$ cat config.mk
export PLATFORM = asap7
export DESIGN_NAME = multicycle_ctrl_flat
export DESIGN_NICKNAME = d
export VERILOG_FILES = /design/src/rtl/multicycle_ctrl_if.sv /design/src/rtl/multicycle_ctrl.sv /design/src/flat_wrapper.sv
export SDC_FILE = /design/constraint.sdc
export NUM_CORES = 1
export LEC_CHECK = 0
export ABC_CLOCK_PERIOD_IN_PS = 200
export BUFFER_PORTS_ARGS = -buffer_cell BUFx4_ASAP7_75t_R
export CORE_AREA = 1 1 6.2 6.4
export CORNER = TC
export CTS_CLUSTER_SIZE = 8
export DETAILED_ROUTE_END_ITERATION = 12
export DIE_AREA = 0 0 7.2 7.4
export GPL_TIMING_DRIVEN = 0
export MAX_ROUTING_LAYER = M5
export PLACE_DENSITY = 0.74
export SKIP_LAST_GASP = 1
export SLEW_MARGIN = 20
export SYNTH_ARGS = -nofsm -noshare
export SYNTH_HDL_FRONTEND = slang
export SYNTH_SLANG_ARGS = --single-unit
$ cat constraint.sdc
# times in ps, capacitances in fF
create_clock -name clk -period 200 [get_ports clk]
set_input_delay 20 -clock clk [delete_from_list [all_inputs] [get_ports clk]]
set_output_delay 20 -clock clk [all_outputs]
set_load 1 [all_outputs]
$ cat src/rtl/multicycle_ctrl_if.sv
// -----------------------------------------------------------------------------
// multicycle_ctrl_if
//   Bundle between the multicycle control FSM and its datapath/memory.
//   master : the controller (consumes op/mem_ready, drives all controls)
//   slave  : the datapath side (drives op/mem_ready, consumes controls)
//   Signals:
//     op[6:0]            opcode field of the instruction register
//     mem_ready          memory handshake, completes an access when mem_req=1
//     mem_req, AdrSrc    memory request / address select (0=PC, 1=ALUOut)
//     IRWrite, PCUpdate  IR load / unconditional PC load
//     Branch[1:0]        00 none, 01 cond branch, 10 JAL, 11 JALR
//     ALUSrcA/B, ALUOp   ALU operand selects and operation class
//     ImmSrc             immediate format (000 I, 001 S, 010 B, 011 J, 100 U)
//     ResultSrc[1:0]     00 ALUOut, 01 mem data, 10 ALU result, 11 Imm
//     RegWrite, MemWrite write enables
//     instr_done         pulse in the last cycle of a retired instruction
//     illegal            high while trapped
//     state[3:0]         debug view of the FSM state
// -----------------------------------------------------------------------------
interface multicycle_ctrl_if #(
  parameter int IMMSRC_W = 3
);
  logic [6:0]          op;
  logic                mem_ready;
  logic                mem_req;
  logic                AdrSrc;
  logic                IRWrite;
  logic                PCUpdate;
  logic [1:0]          Branch;
  logic [1:0]          ALUSrcA;
  logic [1:0]          ALUSrcB;
  logic [1:0]          ALUOp;
  logic [IMMSRC_W-1:0] ImmSrc;
  logic [1:0]          ResultSrc;
  logic                RegWrite;
  logic                MemWrite;
  logic                instr_done;
  logic                illegal;
  logic [3:0]          state;

  modport master (
    input  op, mem_ready,
    output mem_req, AdrSrc, IRWrite, PCUpdate, Branch, ALUSrcA, ALUSrcB,
           ALUOp, ImmSrc, ResultSrc, RegWrite, MemWrite, instr_done,
           illegal, state
  );

  modport slave (
    output op, mem_ready,
    input  mem_req, AdrSrc, IRWrite, PCUpdate, Branch, ALUSrcA, ALUSrcB,
           ALUOp, ImmSrc, ResultSrc, RegWrite, MemWrite, instr_done,
           illegal, state
  );
endinterface

$ cat src/rtl/multicycle_ctrl.sv
// -----------------------------------------------------------------------------
// multicycle_ctrl
//   Moore-style control FSM for a multicycle RV32-subset core. Every control
//   output is decoded from the current state; only IRWrite/PCUpdate in FETCH
//   and the completion of the memory states look at mem_ready.
//   Parameters:
//     MEM_WAIT_EN  1: memory states hold until mem_ready; 0: mem_ready ignored
//     TRAP_HALT    1: illegal opcode parks in TRAP until reset; 0: one cycle
//     IMMSRC_W     ImmSrc width (>= 3)
//   Ports:
//     clk  rising-edge clock
//     rst  asynchronous active-high reset (forces IDLE, all outputs 0)
//     bus  master side of multicycle_ctrl_if
// -----------------------------------------------------------------------------
module multicycle_ctrl #(
  parameter bit MEM_WAIT_EN = 1'b1,
  parameter bit TRAP_HALT   = 1'b1,
  parameter int IMMSRC_W    = 3
) (
  input  logic                   clk,
  input  logic                   rst,
  multicycle_ctrl_if.master      bus
);

  localparam logic [3:0] S_IDLE     = 4'd0;
  localparam logic [3:0] S_FETCH    = 4'd1;
  localparam logic [3:0] S_DECODE   = 4'd2;
  localparam logic [3:0] S_MEMADR   = 4'd3;
  localparam logic [3:0] S_MEMREAD  = 4'd4;
  localparam logic [3:0] S_MEMWB    = 4'd5;
  localparam logic [3:0] S_MEMWRITE = 4'd6;
  localparam logic [3:0] S_EXECR    = 4'd7;
  localparam logic [3:0] S_EXECI    = 4'd8;
  localparam logic [3:0] S_ALUWB    = 4'd9;
  localparam logic [3:0] S_BRANCH   = 4'd10;
  localparam logic [3:0] S_JAL      = 4'd11;
  localparam logic [3:0] S_JALR     = 4'd12;
  localparam logic [3:0] S_LUI      = 4'd13;
  localparam logic [3:0] S_TRAP     = 4'd14;

  localparam logic [6:0] OP_LOAD   = 7'b0000011;
  localparam logic [6:0] OP_STORE  = 7'b0100011;
  localparam logic [6:0] OP_RTYPE  = 7'b0110011;
  localparam logic [6:0] OP_ITYPE  = 7'b0010011;
  localparam logic [6:0] OP_BRANCH = 7'b1100011;
  localparam logic [6:0] OP_JAL    = 7'b1101111;
  localparam logic [6:0] OP_JALR   = 7'b1100111;
  localparam logic [6:0] OP_LUI    = 7'b0110111;

  localparam logic [2:0] IMM_I = 3'b000;
  localparam logic [2:0] IMM_S = 3'b001;
  localparam logic [2:0] IMM_B = 3'b010;
  localparam logic [2:0] IMM_J = 3'b011;
  localparam logic [2:0] IMM_U = 3'b100;

  logic [3:0] state_q, state_d;
  // Load/store direction captured in DECODE so op is only looked at there.
  logic       is_store_q, is_store_d;
  logic       rdy;

  // With waiting disabled every memory access completes in its first cycle.
  assign rdy = MEM_WAIT_EN ? bus.mem_ready : 1'b1;

  always_ff @(posedge clk or posedge rst) begin
    if (rst) begin
      state_q    <= S_IDLE;
      is_store_q <= 1'b0;
    end else begin
      state_q    <= state_d;
      is_store_q <= is_store_d;
    end
  end

  // ---------------------------------------------------------------- next state
  always_comb begin
    state_d    = state_q;
    is_store_d = is_store_q;
    case (state_q)
      S_IDLE:     state_d = S_FETCH;
      S_FETCH:    if (rdy) state_d = S_DECODE;
      S_DECODE: begin
        is_store_d = (bus.op == OP_STORE);
        case (bus.op)
          OP_LOAD,
          OP_STORE:  state_d = S_MEMADR;
          OP_RTYPE:  state_d = S_EXECR;
          OP_ITYPE:  state_d = S_EXECI;
          OP_BRANCH: state_d = S_BRANCH;
          OP_JAL:    state_d = S_JAL;
          OP_JALR:   state_d = S_JALR;
          OP_LUI:    state_d = S_LUI;
          default:   state_d = S_TRAP;
        endcase
      end
      S_MEMADR:   state_d = is_store_q ? S_MEMWRITE : S_MEMREAD;
      S_MEMREAD:  if (rdy) state_d = S_MEMWB;
      S_MEMWB:    state_d = S_FETCH;
      S_MEMWRITE: if (rdy) state_d = S_FETCH;
      S_EXECR,
      S_EXECI:    state_d = S_ALUWB;
      S_ALUWB,
      S_BRANCH,
      S_LUI:      state_d = S_FETCH;
      // Jumps write the link register through ALUWB after the PC update.
      S_JAL,
      S_JALR:     state_d = S_ALUWB;
      S_TRAP:     state_d = TRAP_HALT ? S_TRAP : S_FETCH;
      // Encoding 15 (or any corrupted value) recovers through IDLE.
      default:    state_d = S_IDLE;
    endcase
  end

  // ------------------------------------------------------------------ outputs
  always_comb begin
    bus.mem_req    = 1'b0;
    bus.AdrSrc     = 1'b0;
    bus.IRWrite    = 1'b0;
    bus.PCUpdate   = 1'b0;
    bus.Branch     = 2'b00;
    bus.ALUSrcA    = 2'b00;
    bus.ALUSrcB    = 2'b00;
    bus.ALUOp      = 2'b00;
    bus.ImmSrc     = '0;
    bus.ResultSrc  = 2'b00;
    bus.RegWrite   = 1'b0;
    bus.MemWrite   = 1'b0;
    bus.instr_done = 1'b0;
    bus.illegal    = 1'b0;
    case (state_q)
      S_FETCH: begin
        // PC+4 computed during the fetch; IR and PC load only on completion.
        bus.mem_req   = 1'b1;
        bus.ALUSrcB   = 2'b10;
        bus.ResultSrc = 2'b10;
        bus.IRWrite   = rdy;
        bus.PCUpdate  = rdy;
      end
      S_DECODE: begin
        // Speculative branch target OldPC + B-imm.
        bus.ALUSrcA = 2'b01;
        bus.ALUSrcB = 2'b01;
        bus.ImmSrc  = IMMSRC_W'(IMM_B);
      end
      S_MEMADR: begin
        bus.ALUSrcA = 2'b10;
        bus.ALUSrcB = 2'b01;
        bus.ImmSrc  = is_store_q ? IMMSRC_W'(IMM_S) : IMMSRC_W'(IMM_I);
      end
      S_MEMREAD: begin
        bus.mem_req = 1'b1;
        bus.AdrSrc  = 1'b1;
      end
      S_MEMWB: begin
        bus.ResultSrc  = 2'b01;
        bus.RegWrite   = 1'b1;
        bus.instr_done = 1'b1;
      end
      S_MEMWRITE: begin
        // MemWrite stays up through wait cycles; retire only on the handshake.
        bus.mem_req    = 1'b1;
        bus.AdrSrc     = 1'b1;
        bus.MemWrite   = 1'b1;
        bus.instr_done = rdy;
      end
      S_EXECR: begin
        bus.ALUSrcA = 2'b10;
        bus.ALUOp   = 2'b10;
      end
      S_EXECI: begin
        bus.ALUSrcA = 2'b10;
        bus.ALUSrcB = 2'b01;
        bus.ALUOp   = 2'b11;
        bus.ImmSrc  = IMMSRC_W'(IMM_I);
      end
      S_ALUWB: begin
        bus.RegWrite   = 1'b1;
        bus.instr_done = 1'b1;
      end
      S_BRANCH: begin
        bus.ALUSrcA    = 2'b10;
        bus.ALUOp      = 2'b01;
        bus.Branch     = 2'b01;
        bus.instr_done = 1'b1;
      end
      S_JAL: begin
        // ALU forms OldPC + 4 for the link; target comes via Branch select.
        bus.ALUSrcA  = 2'b01;
        bus.ALUSrcB  = 2'b10;
        bus.ImmSrc   = IMMSRC_W'(IMM_J);
        bus.Branch   = 2'b10;
        bus.PCUpdate = 1'b1;
      end
      S_JALR: begin
        bus.ALUSrcA  = 2'b01;
        bus.ALUSrcB  = 2'b10;
        bus.ImmSrc   = IMMSRC_W'(IMM_I);
        bus.Branch   = 2'b11;
        bus.PCUpdate = 1'b1;
      end
      S_LUI: begin
        bus.ImmSrc     = IMMSRC_W'(IMM_U);
        bus.ResultSrc  = 2'b11;
        bus.RegWrite   = 1'b1;
        bus.instr_done = 1'b1;
      end
      S_TRAP:  bus.illegal = 1'b1;
      default: ;
    endcase
  end

  assign bus.state = state_q;

endmodule

$ cat src/flat_wrapper.sv
// flat-port wrapper written by rule: the top's interface ports become plain ports
module multicycle_ctrl_flat 
#(
  parameter bit MEM_WAIT_EN = 1'b1,
  parameter bit TRAP_HALT   = 1'b1,
  parameter int IMMSRC_W    = 3
)
  (clk, rst, bus_op, bus_mem_ready, bus_mem_req, bus_AdrSrc, bus_IRWrite, bus_PCUpdate, bus_Branch, bus_ALUSrcA, bus_ALUSrcB, bus_ALUOp, bus_ImmSrc, bus_ResultSrc, bus_RegWrite, bus_MemWrite, bus_instr_done, bus_illegal, bus_state);
  multicycle_ctrl_if #(.IMMSRC_W(IMMSRC_W)) bus_i ();
  input  logic clk;
  input  logic rst;
  input wire logic [$bits(bus_i.op)-1:0] bus_op;
  input wire logic [$bits(bus_i.mem_ready)-1:0] bus_mem_ready;
  output wire logic [$bits(bus_i.mem_req)-1:0] bus_mem_req;
  output wire logic [$bits(bus_i.AdrSrc)-1:0] bus_AdrSrc;
  output wire logic [$bits(bus_i.IRWrite)-1:0] bus_IRWrite;
  output wire logic [$bits(bus_i.PCUpdate)-1:0] bus_PCUpdate;
  output wire logic [$bits(bus_i.Branch)-1:0] bus_Branch;
  output wire logic [$bits(bus_i.ALUSrcA)-1:0] bus_ALUSrcA;
  output wire logic [$bits(bus_i.ALUSrcB)-1:0] bus_ALUSrcB;
  output wire logic [$bits(bus_i.ALUOp)-1:0] bus_ALUOp;
  output wire logic [$bits(bus_i.ImmSrc)-1:0] bus_ImmSrc;
  output wire logic [$bits(bus_i.ResultSrc)-1:0] bus_ResultSrc;
  output wire logic [$bits(bus_i.RegWrite)-1:0] bus_RegWrite;
  output wire logic [$bits(bus_i.MemWrite)-1:0] bus_MemWrite;
  output wire logic [$bits(bus_i.instr_done)-1:0] bus_instr_done;
  output wire logic [$bits(bus_i.illegal)-1:0] bus_illegal;
  output wire logic [$bits(bus_i.state)-1:0] bus_state;
  assign bus_i.op = bus_op;
  assign bus_i.mem_ready = bus_mem_ready;
  assign bus_mem_req = bus_i.mem_req;
  assign bus_AdrSrc = bus_i.AdrSrc;
  assign bus_IRWrite = bus_i.IRWrite;
  assign bus_PCUpdate = bus_i.PCUpdate;
  assign bus_Branch = bus_i.Branch;
  assign bus_ALUSrcA = bus_i.ALUSrcA;
  assign bus_ALUSrcB = bus_i.ALUSrcB;
  assign bus_ALUOp = bus_i.ALUOp;
  assign bus_ImmSrc = bus_i.ImmSrc;
  assign bus_ResultSrc = bus_i.ResultSrc;
  assign bus_RegWrite = bus_i.RegWrite;
  assign bus_MemWrite = bus_i.MemWrite;
  assign bus_instr_done = bus_i.instr_done;
  assign bus_illegal = bus_i.illegal;
  assign bus_state = bus_i.state;
  multicycle_ctrl #(.MEM_WAIT_EN(MEM_WAIT_EN), .TRAP_HALT(TRAP_HALT), .IMMSRC_W(IMMSRC_W)) u_core (.clk(clk), .rst(rst), .bus(bus_i));
endmodule
* Yosys cells after proc, flatten, opt, wreduce, memory -nomap -nowiden
Index checks and enable logic that the tools add are counted.
** Storage, ports and cells
- Input port bits :: 10
- Word-level logic and storage cells :: 62
- Output and inout bits :: 25
- Bits in registers :: 5
** Cells by class
- Muxes and demuxes :: 21
- Eq/ne operators :: 25
- Reductions and logical operators :: 14
** Operators by type and width (number)
- $pmux W4 S8 :: 1
- $eq A4 B4 Y1 const B :: 7
- $pmux W4 S7 :: 1
- $eq A7 B6 Y1 const B :: 3
- $eq A7 B7 Y1 const B :: 3
- $pmux W2 S3 :: 3
- $eq A4 B3 Y1 const B :: 4
- $reduce_or A3 Y1 :: 5
- $mux W4 :: 3
- $pmux W3 S4 :: 1
- $reduce_or A4 Y1 :: 3
- $eq A4 B2 Y1 const B :: 2
- $pmux W2 S2 :: 2
- $eq A7 B2 Y1 const B :: 1
- $eq A7 B5 Y1 const B :: 1
- $mux W1 :: 7
- $ne A2 B2 Y1 const B :: 3
- $reduce_or A2 Y1 :: 3
- $reduce_or A5 Y1 :: 1
- $eq A4 B1 Y1 const B :: 1
- $logic_not A4 Y1 :: 1
- $pmux W1 S2 :: 2
- $reduce_and A3 Y1 :: 1
- $mux W2 :: 1

* Logic depth before layout (Yosys ltp)
Gate-level depths: netlist of run 1.
- Word-level depth :: 4
- Depth in mapped cells :: 6
- Mapped depth without buffers :: 4

* Least setup slack after synthesis of run 1
No wires, ideal clock.
- Path type :: flip-flop to flip-flop
- Start :: register u_core.state_q[1], in the netlist u_core.bus.state[1]
- End :: register u_core.state_q[1], in the netlist u_core.bus.state[1]
- Setup slack :: -15.2 ps
- Period minus slack after synthesis :: 215.2 ps
- Data arrival time :: 196.3 ps
- Data required time :: 181.1 ps
- Path buffers :: 0
- Setup time :: 18.9 ps
- Cell stages (with the launch flop) :: 5
- Cell sequence :: DFFASRHQNx1 INVx1 AND4x1 OA211x2 OA33x2
** Between the ends
- Longest elaborated chain between the ends :: 3
- Elaborated cells between the ends (all ways) :: 22
- Classes of those cells :: eq/ne: 17; mux: 1; reduce/logical: 4
** RTL lines
- start: declaration :: line multicycle_ctrl.sv:56 : logic [3:0] state_q, state_d;
- start signal: assignment :: line multicycle_ctrl.sv:69 : state_q <= state_d;
- $eq A4 B3 Y1 (tied with other cells) :: line multicycle_ctrl.sv:78 : case (state_q)
- $reduce_or A5 Y1 (no line) (tied with other cells)
- $pmux W4 S8 or $reduce_and A3 Y1 (tied branches)
Several ways; a longest one is shown, not always the timed one.
A chain may end at the register's enable or synchronous reset.

* Worst setup path in the final report of run 1
- Start :: register u_core.state_q[2], in the netlist u_core.bus.state[2]
- End :: output port bus_ALUSrcA[0]
** Between the ends
- Longest elaborated chain between the ends :: 3
- Elaborated cells between the ends (all ways) :: 10
- Classes of those cells :: eq/ne: 7; mux: 1; reduce/logical: 2
** RTL lines
- $eq A4 B2 Y1 (tied with other cells) :: line multicycle_ctrl.sv:129 : case (state_q)
- $reduce_or A4 Y1 (no line) or $reduce_or A3 Y1 (tied branches)
- $pmux W2 S2 (*) :: line multicycle_ctrl.sv:129
- end: declaration :: line flat_wrapper.sv:19 : output wire logic [$bits(bus_i.ALUSrcA)-1:0] bus_ALUSrcA;
Every way passes the cells marked *; elsewhere a longest branch is shown, timed or not.

==> impl_metrics.yaml, run 1 <==
cts:
  htree_levels: 1
  clk_pin_slew_ps: 14
  cts_tree: "done"
  clk_latency_ps: 37
  cts_max_path_buffers: 2
  clock_sinks: 5
  cts_root_buf: "BUFx2"
  cts-buffers-inserted: 3
critical_path:
  worstSetupEndpoint: "bus_ALUSrcA[0]"
  worstSetupStartpointType: "flop"
  critical_path_class: "flop to output port"
  crit_chain: "BUFx6f -> NAND2x2 -> OR2x2 -> NAND2x1 -> AO32x1 -> BUFx4"
  cpMaxStageDelayCell: "DFFASRHQNx1"
  worstRegToRegCells: 7
  timing.reg2reg.setup_slack_ps: -60
  crit_path_start: "u_core.bus.state[2]"
  crit_required_ps: 180
  critPathMaxStageDelay_ps: 68
  cp.arrival_ps: 247
  crit_fanout: 6
  r2r_start: "u_core.bus.state[1]"
  critPathCaptureType: "output port"
  r2r-end: "u_core.bus.state[1]"
detailed_routing:
  drt_wl_total_um: 425
  first_pass_iters: 2
  drc_errors: 0
  via_per_inst: 6.30
  dr.first_iter.drc_count: 25
  routedWlPerCell_um: 1.97
  vias: 1360
  ant_nets: 0
grt:
  grt_pass1_vias: 1234
  grt_remaining_overflow: 0
  grt_max_degree: 11
  grt_pass1_wl_um: 562
  grt_use_total_pct: 11.0
timing:
  setup_viol: 28
  rsz0062_at_grt: "yes"
  period_minus_slack_ps: 267
  hold_violations: 0
  clock_skew_ps: 1.77
  worstMarginPinSlew_ps: 57.4
  max_freq_ghz: 3.74
  finalCritPeriodShare_pct: 134
  slew_violations: 0
  tns_ps: -1316
  max_slew_margin_pct: 82.1
  fin_ws_ps: -67.4
power:
  p_leak_nw: 23.5
  p_sw_mw: 0.287
  comb_power_share_pct: 85.0
  power_frac_seq_pct: 8.4
  power_mw: 0.764
  pwr-share-clk_pct: 6.6
  pwr_density_cell_mw_per_mm2: 35700
  switching_share_pct: 37.6
  p_int_mw: 0.477
  irDropWorstVdd_uv: 15400
synthesis:
  yosysWarnings: 1
  synth_top_area_share_pct: 16.3
  synth_area_um2: 11.6
  yosysTopAreaCell: "DFFASRHQNx1"
  synthCells: 105
  yosysUniqueCellTypes: 34
  ys_ff_latch: 5
  avgSynthCellArea_um2: 0.111
  synth_area_leaders: "DFFASRHQNx1 16%, AND3x1 9.8%, AND2x2 9.0%"
  synth-seq-area-share_pct: 16.3
floorplanning:
  dieHeight_um: 7.40
  dieArea_um2: 53.3
  start_util_pct: 44.1
  die_w_um: 7.20
  core_area_um2: 26.3
  rows: 19
  io_pins: 35
final_layout:
  drive_gt1_share_pct: 66.3
  syn2layout_area_growth_pct: 84.7
  fillers: 127
  multi_input_area_um2: 8.76
  antennaDiodeCount: 0
  regArea_um2: 1.90
  fin_nets: 189
place:
  globalplace.congestion: 0.534
  portBuffers: 34
  pre_cts_ws_ps: -38.4
  hpwl_um: 242
run_status:
  violations: "negative setup slack"
  status: "finished with violations"
worst_hold_path:
  hp-class: "input pin to asynchronous set/reset pin"
flow_run:
  drv_cap: 0
timing repair:
action / in CTS / in global routing
endpoints found under the hold margin: 5 / 0
setup endpoints to repair: 28 / 28
gates resized for setup: 26 / 17
hold buffers: 1 / 0
pin swaps: 12 / 8
gates cloned: 1 / 2
setup buffers: 16 / 11
critical path, delay by kind of cell, from the launching register on:
kind,cells,cell delay (ps)
AND/OR/NAND/NOR,3,54
AO/OA/AOI/OAI,1,30
flip-flops,1,68
buffers and inverters,2,57
cell usage in the layout (no fill, tap or decap), drive strengths merged, types with 2 or more instances in the layout:
cell,synthesis,routed
BUF,8,77
AND2,13,13
AND3,13,13
INV,12,12
OA211,6,6
AO21,6,6
NAND2,6,6
DFFASRHQN,5,5
TIEHI,1,5
AND4,5,5
OR2,3,3
OR4,3,3
OA21,3,3
XNOR2,3,3
NOR2,3,3
OAI21,2,2
AOI211,2,2
OR5,2,2
AO32,2,2
AO22,2,2
layer usage:
layer | track usage (%) | up-vias | wire length [um]
M2 | 16.3 | 738 | 138
M1 | - | 516 | -
M7 | - | - | 0
M6 | - | 0 | 0
M5 | 2.77 | 0 | 17
M4 | 1.92 | 20 | 40
M3 | 19.6 | 86 | 228
power by group through the flow:
stage	Sequential, mW	Combinational (mW)	Clock [mW]
2_1_floorplan	0.0613	0.297	0
3_3_place_gp	0.0633	0.430	0
3_5_place_dp	0.0635	0.432	0
4_1_cts	0.0622	0.554	0.0493
5_1_grt	0.0647	0.669	0.0514
6_report	0.0640	0.650	0.0503
synth_stat cells (all sizes together):
master     instances
AND3              13
NAND2              6
AND2              13
OA21               3
OR4                3
AO21               6
DFFASRHQN          5
XOR2               1
OR2                3
BUF                8
OA33               1
AO32               2
XNOR2              3
OAI22              1
NOR2               3
AO22               2
INV               12
OA211              6
AND4               5
AND5               1
OAI21              2
AOI22              1
AOI211             2
OR5                2
TIEHI              1
cell type report:
cell class,instances,share of cell area [%]
multi-input cells,79,40.9
well taps,38,5.17
plain buffers,8,6.53
inverters,12,2.86
flip-flops and latches,5,8.84
clock buffers,4,1.97
tie cells,5,1.02
repair buffers,65,32.7
cell families after synthesis:
| family | synth area share, % |
|---|---|
| xor+xnor | 5.65 |
| flops | 16.3 |
| other cells | 0.377 |
| buf+inv | 11.9 |
| compound gates | 26.4 |
| simple gates | 39.3 |
per-stage QoR:
stage | hold slack [ps] | util (%) | area [um^2] | instances
global route | 12.6 | 81.4 | 21.4 | 216
CTS | 13.4 | 74.4 | 19.6 | 203
finish | 13.7 | 81.4 | 21.4 | 216
global placement | 35.2 | 62.5 | 16.4 | 181
detailed placement | 36.8 | 62.5 | 16.4 | 181
floorplan | 9.51 | - | 11.9 | 109
state kept, by name, indices dropped and copies added, names as in the netlist:
| signal | flops |
|---|---|
| u_core.bus.state | 4 |
| u_core.is_store_q | 1 |
how the worst min path moves through the flow:
stage                               end  slack (ps)  depth (start not counted)
finish              u_core.bus.state[3]          14                          3
global route          u_core.is_store_q          13                          3
CTS                 u_core.bus.state[0]          13                          3
detailed placement  u_core.bus.state[3]          37                          2
global placement    u_core.bus.state[2]          35                          2
floorplan           u_core.bus.state[0]          10                          1
No activity file was read; power rests on OpenSTA's default activity.
==> inputs of run 2 (changes only) <==
PLACE_DENSITY = not set   (was 0.74)
PLACE_DENSITY_LB_ADDON = 0.15   (was not set)
==> run 2 against run 1 <==
  * Fmax rose by 1.6%
  * Hold slack improved by 1.7 ps
  * Sequential share of layout area fell by 0.47 points
  * Critical path type unchanged
  * Final cell count rose by 3.2%
  * The flow still finishes with violations (negative setup slack)
  * Die area did not move
==> impl_metrics.yaml, run 2 (same netlist as run 1, synthesis figures left out) <==
run_status:
  status: "finished with violations"
  violations: "negative setup slack"
timing:
  slew_violations: 0
  finalCritPeriodShare_pct: 132
  setup_viol: 28
  rsz0062_at_grt: "yes"
  max_slew_margin_pct: 82.1
  period_minus_slack_ps: 263
  worstMarginPinSlew_ps: 57.3
  hold_violations: 0
  clock_skew_ps: 1.59
  fin_ws_ps: -63.1
  max_freq_ghz: 3.80
  hold_ws_ps: 15.4
critical_path:
  critPathMaxStageDelay_ps: 78
  cp.arrival_ps: 243
  critPathCaptureType: "output port"
  timing.reg2reg.setup_slack_ps: -60
  crit_chain: "INVx2 -> BUFx3 -> AND3x1 -> OA21x2 -> OR2x2 -> BUFx6f"
  cpMaxStageDelayCell: "DFFASRHQNx1"
  crit_required_ps: 180
  critical_path_class: "flop to output port"
  worstSetupStartpointType: "flop"
  crit_fanout: 5
detailed_routing:
  ant_nets: 0
  vias: 1392
  routedWlPerCell_um: 1.97
  wl_m2_um: 136
  drc_errors: 0
  dr_wl_m3_um: 245
  via_per_inst: 6.24
  dr.first_iter.drc_count: 16
  drt_wl_total_um: 439
  first_pass_iters: 3
  wl_m4_um: 41
cts:
  cts_root_buf: "BUFx2"
  clk_pin_slew_ps: 12
  clock_sinks: 5
  clk_latency_ps: 35
  htree_levels: 1
  cts-buffers-inserted: 3
  cts_max_path_buffers: 2
  cts_tree: "done"
floorplanning:
  die_w_um: 7.20
  dieHeight_um: 7.40
  io_pins: 35
  dieArea_um2: 53.3
  rows: 19
  start_util_pct: 44.1
  core_area_um2: 26.3
power:
  p_leak_nw: 25.6
  irDropWorstVdd_uv: 17000
  pwr_density_cell_mw_per_mm2: 35700
grt:
  grt_pass1_wl_um: 604
  grt_max_degree: 11
  grt_pass1_vias: 1320
  grt_remaining_overflow: 0
  grt_use_total_pct: 11.7
final_layout:
  fin_nets: 196
  drive_gt1_share_pct: 68.6
  antennaDiodeCount: 0
  largest_reg_flops: 4
  final_util_pct: 86.0
  syn2layout_area_growth_pct: 95.0
  most-common-layout-cells: "29 x BUFx6f, 22 x BUFx3, 15 x BUFx4"
  final_common_cell: "BUFx6f"
place:
  pre_cts_ws_ps: -36.4
  globalplace.congestion: 0.521
  portBuffers: 34
  hpwl_um: 243
flow_run:
  drv_cap: 0
worst_hold_path:
  hp-class: "input pin to asynchronous set/reset pin"
[run 2: changes by cell type in the layout (fill, tap and decap cells not counted)]
cell,previous run,this run
BUFx2,5,6
BUFx12f,2,1
BUFx3,19,22
AND3x1,11,9
AND3x4,2,4
BUFx4,21,15
BUFx6f,19,29
BUFx10,1,0
AND2x4,2,4
INVx4,0,1
AND2x2,11,9
BUFx4f,10,11
INVx3,2,1
[run 2: timing repair]
action	in CTS	in global routing
pin swaps	8	16
endpoints found under the setup margin	28	28
cloned	1	1
resized for setup	40	25
hold buffers	1	0
setup buffers	23	12
hold endpoints to repair	5	0
[run 2: area by class of cell]
type                    instances  area (um^2)
plain buffers                   8         1.22
inverters                      12        0.627
well taps                      38         1.11
fillers                       105         3.69
multi-input cells              79         9.11
clock buffers                   4        0.292
flip-flops and latches          5         1.90
repair buffers                 72         8.15
tie cells                       5        0.219
[run 2: path summary, 6_finish.rpt]
path | depth (start not counted) | end | from
setup / recovery | 6 | bus_PCUpdate | u_core.bus.state[1]
hold / removal | 3 | u_core.is_store_q | rst
setup reg to reg | 7 | u_core.bus.state[1] | u_core.bus.state[1]
hold reg to reg | 1 | u_core.is_store_q | u_core.is_store_q
max in group asynchronous | 3 | u_core.bus.state[0] | rst
min in group clk | 3 | u_core.is_store_q | bus_op[2]
[run 2: routing by layer]
metal | up-vias | share of wire [%] | GRT usage, %
M1 | 530 | - | -
M2 | 727 | 31 | 16.8
M3 | 113 | 56 | 22.6
M4 | 22 | 9.3 | 1.20
M5 | 0 | 3.4 | 2.26
M6 | 0 | 0 | -
M7 | - | 0 | -
[run 2: where the power goes]
group / internal [mW] / total (mW) / switching (mW)
clock network: 0.0200 / 0.0311 / 0.0111
registers: 0.0469 / 0.0632 / 0.0162
logic: 0.437 / 0.714 / 0.278
[run 2: worst max-delay path: cells and delay by family, from the launching register on]
family	cells	cell delay, ps
and+or+nand+nor	2	47
DFF	1	78
AOI/OAI and AO/OA	1	26
buffers and inverters	3	56
[run 2: metrics by stage]
step	instance area (um^2)	total power, mW	cells	TNS, ps
CTS	20.5	0.693	210	-1133
detailed placement	16.4	0.495	181	-359
floorplan	11.9	0.358	109	-25.4
global placement	16.4	0.492	181	-351
global route	22.6	0.830	223	-1406
finish	22.6	0.809	223	-1259
==> inputs of run 3 (changes only) <==
PLACE_DENSITY = 0.86   (was not set)
PLACE_DENSITY_LB_ADDON = not set   (was 0.15)
==> run 3 against run 2 <==
  * Final cell count decreased by 4.5%
  * The flow still finishes with violations (negative setup slack)
  * Largest power group unchanged
  * Critical endpoint is now bus_ALUSrcA[0]
  * Via count decreased by 1.4%
  * Highest routed layer unchanged
  * Combinational power fell by 8.3%
  * Cell area is 7.3% lower
==> impl_metrics.yaml, run 3 (same netlist as run 1, synthesis figures left out) <==
grt:
  grtUsagem3_pct: 21.1
  grt_max_degree: 11
  grt_pass1_wl_um: 599
  grt_pass1_vias: 1288
  grt_remaining_overflow: 0
  grt_use_total_pct: 11.7
  grt.busiest_layer: "M3"
  grt_util_m2_pct: 17.2
  globalRoutem4Util_pct: 2.39
detailed_routing:
  ant_nets: 0
  dr.first_iter.drc_count: 42
  drt_wl_total_um: 412
  via_per_inst: 6.44
  routedWlPerCell_um: 1.93
  first_pass_iters: 4
  drc_errors: 0
  vias: 1372
critical_path:
  worstSetupStartpointType: "flop"
  crit_chain: "BUFx6f -> NAND2x2 -> OR2x2 -> NAND2x1 -> AO32x1 -> BUFx4"
  cp_num_cells: 6
  cp_num_buf_inv: 2
  crit_fanout: 9
  crit_required_ps: 180
  cpMaxStageDelayCell: "DFFASRHQNx1"
  path_delay_family: "flip-flops"
  cp.arrival_ps: 241
  worstRegToRegCells: 7
  critPathMaxStageDelay_ps: 60
  timing.reg2reg.setup_slack_ps: -45
  critical_path_class: "flop to output port"
  critPathCaptureType: "output port"
power:
  comb_power_share_pct: 88.2
  p_leak_nw: 22.6
  p_sw_mw: 0.286
  p_int_mw: 0.457
  irDropWorstVdd_uv: 17200
  pwr_density_cell_mw_per_mm2: 35400
  switching_share_pct: 38.5
  pwr-share-clk_pct: 4.3
  power_frac_seq_pct: 7.5
place:
  pre_cts_ws_ps: -37.4
  place_area_um2: 16.4
  globalplace.congestion: 0.518
  portBuffers: 34
  hpwl_um: 241
final_layout:
  drive_gt1_share_pct: 65.7
  syn2layout_area_growth_pct: 80.8
  postLayoutCellArea_um2: 21.0
  fin_nets: 186
  final_util_pct: 79.7
  largest_reg_flops: 4
  most-common-layout-cells: "21 x BUFx4, 19 x BUFx6f, 16 x BUFx3"
  antennaDiodeCount: 0
  final_common_cell: "BUFx4"
timing:
  finalCritPeriodShare_pct: 130
  slew_violations: 0
  setup_viol: 28
  clock_skew_ps: 1.77
  max_freq_ghz: 3.83
  worstMarginPinSlew_ps: 45.7
  max_slew_margin_pct: 85.7
  period_minus_slack_ps: 261
  hold_violations: 0
  fin_ws_ps: -60.9
  rsz0062_at_grt: "yes"
flow_run:
  drv_cap: 0
cts:
  cts_tree: "done"
  clock_sinks: 5
  cts_root_buf: "BUFx2"
  clk_pin_slew_ps: 12
  cts-buffers-inserted: 3
  htree_levels: 1
  clk_latency_ps: 36
  cts_max_path_buffers: 2
run_status:
  violations: "negative setup slack"
  status: "finished with violations"
floorplanning:
  die_w_um: 7.20
  io_pins: 35
  start_util_pct: 44.1
  dieHeight_um: 7.40
  rows: 19
  core_area_um2: 26.3
  dieArea_um2: 53.3
worst_hold_path:
  hp-class: "input pin to asynchronous set/reset pin"
-- run 3: metrics by stage --
step / TNS [ps] / std cells / total power [mW] / hold WS, ps
final: -1153 / 213 / 0.743 / 16.3
after global routing: -1309 / 213 / 0.765 / 15.0
after CTS: -1107 / 203 / 0.655 / 16.2
after detailed placement: -376 / 181 / 0.496 / 36.7
after global placement: -354 / 181 / 0.491 / 35.7
after floorplan: -25.4 / 109 / 0.358 / 9.51
-- run 3: worst register-to-register path, delay by kind of cell (launching register included) --
kind                   cells  stage delay (ps)
buffers and inverters      4               75
and+or+nand+nor            1               38
DFF                        1               61
AOI/OAI and AO/OA          2               54
-- run 3: power by group through the flow --
| stage | Clock (mW) | Combinational [mW] | Sequential (mW) |
|---|---|---|---|
| after floorplan | 0 | 0.297 | 0.0613 |
| after global placement | 0 | 0.427 | 0.0634 |
| after detailed placement | 0 | 0.432 | 0.0637 |
| after CTS | 0.0318 | 0.561 | 0.0627 |
| after global routing | 0.0341 | 0.674 | 0.0564 |
| final | 0.0320 | 0.655 | 0.0557 |
-- run 3: worst paths after layout --
path	start	to
setup reg to reg	u_core.bus.state[1]	u_core.bus.state[1]
setup / recovery	u_core.bus.state[2]	bus_ALUSrcA[0]
hold / removal	rst	u_core.bus.state[2]
max in group asynchronous	rst	u_core.is_store_q
hold reg to reg	u_core.is_store_q	u_core.is_store_q
min in group clk	bus_op[6]	u_core.is_store_q
-- run 3: layout make-up --
type,instances,area (um^2)
flip-flops and latches,5,1.90
tie cells,5,0.219
plain buffers,8,1.25
inverters,12,0.642
clock buffers,4,0.292
multi-input cells,79,8.82
well taps,38,1.11
fillers,126,5.34
repair buffers,62,6.75
-- run 3: metal layers --
metal	wire (um)	vias up	share of wire [%]
M7	0	-	0
M1	-	510	-
M6	0	0	0
M3	224	118	54
M5	15	0	3.6
M4	36	21	8.7
M2	135	723	33
-- run 3: timing repair --
item | 4_1_cts | 5_1_grt
gates cloned | 0 | 2
pin swaps | 7 | 8
setup buffers | 17 | 9
hold buffers | 1 | 0
gates resized for setup | 26 | 18
endpoints found under the setup margin | 28 | 28
endpoints found under the hold margin | 5 | 0
